<file path="config.mk">
export PLATFORM = ihp-sg13g2
export DESIGN_NAME = dual_slope_sequencer
export DESIGN_NICKNAME = d
export VERILOG_FILES = /design/src/rtl/mc14433_defs.sv /design/src/rtl/bcd_counter_3p5.sv /design/src/rtl/dual_slope_sequencer.sv
export SDC_FILE = /design/constraint.sdc
export NUM_CORES = 1
export LEC_CHECK = 0
export BUFFER_PORTS_ARGS = -buffer_cell sg13g2_buf_2
export CORE_ASPECT_RATIO = 0.7
export CORE_MARGIN = 20
export CORE_UTILIZATION = 60
export CTS_CLUSTER_SIZE = 7
export DETAILED_ROUTE_END_ITERATION = 8
export PLACE_DENSITY = 0.83
export SYNTH_ARGS = -nofsm -noshare
export SYNTH_HDL_FRONTEND = slang
export SYNTH_SLANG_ARGS = --single-unit
</file>
<file path="constraint.sdc">
create_clock -name CP -period 2.9 [get_ports CP]
set_input_delay 0.435 -clock CP [delete_from_list [all_inputs] [get_ports CP]]
set_output_delay 0.435 -clock CP [all_outputs]
set_load 0.05 [all_outputs]
</file>
<file path="src/rtl/mc14433_defs.sv">
// Shared definitions for the MC14433-style dual-slope conversion sequencer:
// FSM state encodings, the 3½-digit BCD full-scale value and the blank digit code.
package mc14433_defs;

    localparam logic [1:0] ST_AZ    = 2'd0;
    localparam logic [1:0] ST_INT   = 2'd1;
    localparam logic [1:0] ST_DEINT = 2'd2;
    localparam logic [1:0] ST_LATCH = 2'd3;

    localparam logic [12:0] MAX_BCD = 13'h1999;
    localparam logic [3:0]  BLANK   = 4'hF;
    localparam logic [3:0]  BCD_NINE = 4'd9;

endpackage

</file>
<file path="src/rtl/bcd_counter_3p5.sv">
// 3½-digit BCD up-counter (1+4+4+4 bits) with synchronous clear and enable.
// It saturates at 1999 and flags that value on at_max_o.
module bcd_counter_3p5
    import mc14433_defs::*;
(
    input  logic        clk_i,
    input  logic        clr_i,
    input  logic        en_i,
    output logic [12:0] value_o,
    output logic        at_max_o
);

    logic [12:0] cnt_q;
    logic [12:0] cnt_d;
    logic        carry;

    assign value_o  = cnt_q;
    assign at_max_o = (cnt_q == MAX_BCD);

    // NOTE: every signal written here gets a default first, so no latch is inferred.
    always_comb begin
        cnt_d = cnt_q;
        carry = 1'b1;
        if (clr_i) begin
            cnt_d = '0;
        end else if (en_i && !at_max_o) begin
            for (int i = 0; i < 3; i++) begin
                if (carry) begin
                    if (cnt_q[4*i +: 4] == BCD_NINE) begin
                        cnt_d[4*i +: 4] = 4'd0;
                    end else begin
                        cnt_d[4*i +: 4] = cnt_q[4*i +: 4] + 4'd1;
                        carry = 1'b0;
                    end
                end
            end
            if (carry) begin
                cnt_d[12] = 1'b1;
            end
        end
    end

    // NOTE: non-blocking assignments so every register updates from pre-edge values.
    always_ff @(posedge clk_i) begin
        cnt_q <= cnt_d;
    end

endmodule

</file>
<file path="src/rtl/dual_slope_sequencer.sv">
// Dual-slope ADC conversion controller (AZ -> INT -> DEINT -> LATCH) with BCD result
// latch and multiplexed digit scan. Define OVERRANGE_BLANK_EN to blank digits on overrange.
module dual_slope_sequencer
    import mc14433_defs::*;
#(
    parameter int AZ_CNT   = 1000,
    parameter int INT_CNT  = 2000,
    parameter int SCAN_DIV = 16
) (
    input  logic       CP,
    input  logic       R,
    input  logic       CMP,
    input  logic       POL,
    input  logic       DU,
    output logic       AZ_EN,
    output logic       INT_EN,
    output logic       DEINT_EN,
    output logic       EOC,
    output logic       SIGN,
    output logic       OR_N,
    output logic [3:0] DS,
    output logic [3:0] Q
);

    localparam logic [11:0] AZ_LAST   = 12'(AZ_CNT - 1);
    localparam logic [11:0] INT_LAST  = 12'(INT_CNT - 1);
    localparam logic [7:0]  SCAN_LAST = 8'(SCAN_DIV - 1);

    logic [1:0]  state_q, state_d, state_nx;
    logic [11:0] phase_q, phase_d;
    logic        run_q;
    logic        sign_r_q, sign_r_d;
    logic        ovr_q, ovr_d;
    logic [12:0] result_q;
    logic        sign_q, or_n_q;
    logic        az_en_q, int_en_q, deint_en_q, eoc_q;
    logic [7:0]  scan_q;
    logic [3:0]  ds_q;
    logic [3:0]  q_dig;

    logic [12:0] bcd_val;
    logic        bcd_max;
    logic        bcd_en;
    logic        bcd_clr;

    assign bcd_en  = run_q && (state_q == ST_DEINT) && !CMP && !bcd_max;
    assign bcd_clr = R || (run_q && (state_q == ST_LATCH));

    bcd_counter_3p5 u_bcd (
        .clk_i    (CP),
        .clr_i    (bcd_clr),
        .en_i     (bcd_en),
        .value_o  (bcd_val),
        .at_max_o (bcd_max)
    );

    always_comb begin
        state_d  = state_q;
        phase_d  = phase_q + 12'd1;
        sign_r_d = sign_r_q;
        ovr_d    = ovr_q;
        case (state_q)
            ST_AZ: begin
                if (phase_q == AZ_LAST) begin
                    state_d = ST_INT;
                    phase_d = '0;
                end
            end
            ST_INT: begin
                if (phase_q == INT_LAST) begin
                    state_d  = ST_DEINT;
                    phase_d  = '0;
                    sign_r_d = POL;
                end
            end
            ST_DEINT: begin
                // A comparator crossing on the 1999 count still counts as a valid reading.
                if (CMP || bcd_max) begin
                    state_d = ST_LATCH;
                    phase_d = '0;
                    ovr_d   = bcd_max && !CMP;
                end
            end
            default: begin
                state_d = ST_AZ;
                phase_d = '0;
            end
        endcase
    end

    // The first cycle out of reset shows AZ cycle 1 without advancing the phase count.
    assign state_nx = run_q ? state_d : state_q;

    always_ff @(posedge CP) begin
        if (R) begin
            state_q    <= ST_AZ;
            phase_q    <= '0;
            run_q      <= 1'b0;
            sign_r_q   <= 1'b0;
            ovr_q      <= 1'b0;
            result_q   <= '0;
            sign_q     <= 1'b0;
            or_n_q     <= 1'b1;
            az_en_q    <= 1'b0;
            int_en_q   <= 1'b0;
            deint_en_q <= 1'b0;
            eoc_q      <= 1'b0;
        end else begin
            run_q <= 1'b1;
            if (run_q) begin
                state_q  <= state_d;
                phase_q  <= phase_d;
                sign_r_q <= sign_r_d;
                ovr_q    <= ovr_d;
                if (state_q == ST_LATCH && DU) begin
                    result_q <= bcd_val;
                    sign_q   <= sign_r_q;
                    or_n_q   <= ~ovr_q;
                end
            end
            az_en_q    <= (state_nx == ST_AZ);
            int_en_q   <= (state_nx == ST_INT);
            deint_en_q <= (state_nx == ST_DEINT);
            eoc_q      <= (state_nx == ST_LATCH);
        end
    end

    always_ff @(posedge CP) begin
        if (R) begin
            scan_q <= '0;
            ds_q   <= 4'b1000;
        end else if (scan_q == SCAN_LAST) begin
            scan_q <= '0;
            ds_q   <= {ds_q[0], ds_q[3:1]};
        end else begin
            scan_q <= scan_q + 8'd1;
        end
    end

    always_comb begin
        case (ds_q)
            4'b0100: q_dig = result_q[11:8];
            4'b0010: q_dig = result_q[7:4];
            4'b0001: q_dig = result_q[3:0];
            default: q_dig = {1'b0, sign_q, ~or_n_q, result_q[12]};
        endcase
`ifdef OVERRANGE_BLANK_EN
        if (!or_n_q && !ds_q[3]) begin
            q_dig = BLANK;
        end
`endif
    end

    assign AZ_EN    = az_en_q;
    assign INT_EN   = int_en_q;
    assign DEINT_EN = deint_en_q;
    assign EOC      = eoc_q;
    assign SIGN     = sign_q;
    assign OR_N     = or_n_q;
    assign DS       = ds_q;
    assign Q        = q_dig;

endmodule

</file>
==> results.json <==
{
  "status": "finished with violations",
  "violations": "max-fanout violations",
  "layout.nets": 461,
  "synthTopCellsByArea": "dfrbpq_1 (52%), nand2_1 (6.3%), a21oi_1 (5.1%)",
  "powerDensity_mw_per_mm2": 272.8,
  "hold_class": "in2reg",
  "ys_ff_latch": 61,
  "wl_per_cell_um": 20.30,
  "synth_commonest_cells": "dfrbpq_1 (61), nand2_1 (50), nor2_1 (39)",
  "core_area_mm2": 0.008818,
  "path_class": "reg2out",
  "n_antenna_cell": 0,
  "holdPathStages": 2,
  "synth_top_area_share_pct": 52.02,
  "crit_family": "buffers and inverters",
  "numCtsBuffers": 17,
  "root_buffer": "buf_4",
  "clk_pin_slew_ps": 30,
  "synth_top_flop_cell": "dfrbpq_1",
  "totalPowerFinal_mw": 1.836,
  "multiInputGateArea_mm2": 0.002498,
  "wl_metal3_um": 4347,
  "drv_cap": 0,
  "dr.pass1.iters": 4,
  "vias": 2561,
  "r2r_start": "run_q$_DFF_P_",
  "slew_violations": 0,
  "drv_fanout": 1,
  "antenna_found_initial": 0,
  "path_max_fanout": 8,
  "drc_errors": 0,
  "place_congestion": 0.4555,
  "dp_hpwl_um": 6993,
  "pin_count": 19,
  "setup.worst_path.end_class": "output port",
  "power.leakage_nw": 160.5,
  "synth_cell_types": 29,
  "ant_nets": 0,
  "min_from": "R",
  "die_h_um": 121.9,
  "cp.depth": 7,
  "grt_overflow": 0,
  "yosys.area.top_type": "dfrbpq_1",
  "fmax_ghz": 0.5432,
  "start_util_pct": 65.14,
  "die_w_um": 157.0,
  "ctsResizeCount": 0,
  "fin_skew_ps": 2.609,
  "min_period_ps": 1841,
  "synth_seq_area_share_pct": 52.02,
  "muxShareOfSynthArea_pct": 1.263,
  "synthSimpleGateAreaFrac_pct": 25.17,
  "postCtsSetupRepairBufs": 0,
  "place_area_mm2": 0.006323,
  "htreeDepth": 4,
  "cp-startpoint": "DS[2]$_SDFFE_PP0P_",
  "grt_max_degree": 17,
  "drive_gt1_share_pct": 8.096,
  "crit_chain": "buf_1 -> nor2b_1 -> a22oi_1 -> nor3_1 -> a221oi_1 -> inv_1 -> buf_2",
  "first_iter_violations": 172,
  "fin_crit_sh_pct": 63.48,
  "max_stage_delay_ps": 200,
  "synth_comb_area_leader": "simple AND/OR/NAND/NOR gates",
  "required_ps": 2470,
  "cts_tree": "done",
  "metal2_length_um": 4709,
  "yosysMostFrequentCell": "dfrbpq_1",
  "final_area_mm2": 0.006731,
  "dieArea_mm2": 0.01913,
  "rows": 20,
  "setup_viol": 0,
  "grt_pass1_vias": 2650,
  "cts_buffer_depth": 2,
  "cp-start-kind": "flip-flop",
  "regArea_mm2": 0.002988,
  "cp.arrival_ps": 1410,
  "area_growth_syn_to_layout_pct": 17.18,
  "cp_slowest_cell": "dfrbpq_1",
  "port_buffers": 18,
  "finalHoldViolCount": 0,
  "clk_latency_ps": 320,
  "netlist_area_mm2": 0.005744,
  "ys_warn_count": 1,
  "rsz0062_at_grt": "false",
  "slew_headroom_pct": 84.65,
  "grt_pass1_wl_um": 15430,
  "drt_wl_total_um": 9275,
  "crit_buf_inv": 3,
  "grtUsageTotal_pct": 7.148,
  "ctsHoldBuffers": 0,
  "synthCells": 355,
  "dr_wl_metal4_um": 218,
  "reg2reg_depth": 6,
  "peakVddDrop_uv": 4947,
  "fin_setup_tns_ps": 0,
  "synth_compound_area_share_pct": 11.75,
  "tap_cells": 0,
  "avgSynthCellArea_um2": 16.18,
  "nFillCells": 402,
  "viasPerCell": 5.604,
  "tightest_slew_ps": 385.0,
  "clock_sinks": 61,
  "synth_xor_xnor_area_share_pct": 5.307
}
## through the flow
step           instances  hold WS (ps)  util (%)  setup slack (ps)
6_report             457         272.5     76.34              1059
5_1_grt              457         258.0     76.34             911.9
4_1_cts              457         259.2     76.34              1036
3_5_place_dp         437         280.6     71.71              1388
3_3_place_gp         437         277.7     71.71              1474
2_1_floorplan        415         261.6         -              1253
## cell type report
class / instances / area share, %
clock buffer: 17 / 5.822
clock inverter: 3 / 0.2426
inverter: 17 / 1.375
multi-input combinational: 261 / 37.12
sequential: 61 / 44.39
tie: 61 / 6.577
timing repair buffer: 37 / 4.474
## kinds of logic after synthesis
family | after synthesis
xor gates and xnor gates | 21
buffers and inverters | 32
muxes | 4
DFF | 61
and+or+nand+nor | 168
AOI/OAI and AO/OA | 68
other | 1
## final timing paths
path | endpoint | slack (ps)
max | Q[2] | 1060
min | phase_q[1]$_SDFFE_PP0P_ | 270
max reg2reg | u_bcd.value_o[7]$_SDFFE_PP0P_ | 1480
min reg2reg | ovr_q$_SDFFE_PP0P_ | 290
## per-layer routing
layer   global-route usage [%]  vias up  share of wire (%)
Metal5                       0        -                  0
Metal4                       0        0                2.4
Metal3                   12.00       48                 47
Metal2                   17.25     1115                 51
Metal1                       -     1398                  -
## sequential cells by signal (all words and copies together), names as in the netlist
name	flops
DS	4
ovr_q	1
DEINT_EN	1
EOC	1
result_q	13
AZ_EN	1
u_bcd.value_o	13
scan_q	8
state_q	2
phase_q	12
SIGN	1
OR_N	1
run_q	1
INT_EN	1
sign_r_q	1
## report_power, final
| part | total (mW) | switching [mW] | internal [mW] |
|---|---|---|---|
| registers | 1.15 | 0.00464 | 1.14 |
| clock network | 0.649 | 0.232 | 0.417 |
| logic | 0.0403 | 0.0292 | 0.0111 |
| total | 1.84 | 0.265 | 1.57 |
## cell usage in the layout (no fill, tap or decap), types with 10 or more instances in the layout
cell type  synthesis  layout
inv_1             17      20
buf_2              0      18
nor3_1            12      12
dfrbpq_1          61      61
xnor2_1           10      10
buf_1             12      19
o21ai_1           20      20
nand2_1           50      50
a21oi_1           32      32
nor2_1            39      39
tiehi              1      61
buf_8              3      16
nand3_1           12      12
nor2b_1           10      10
xor2_1            11      11
(Power assumes the default switching activity.)
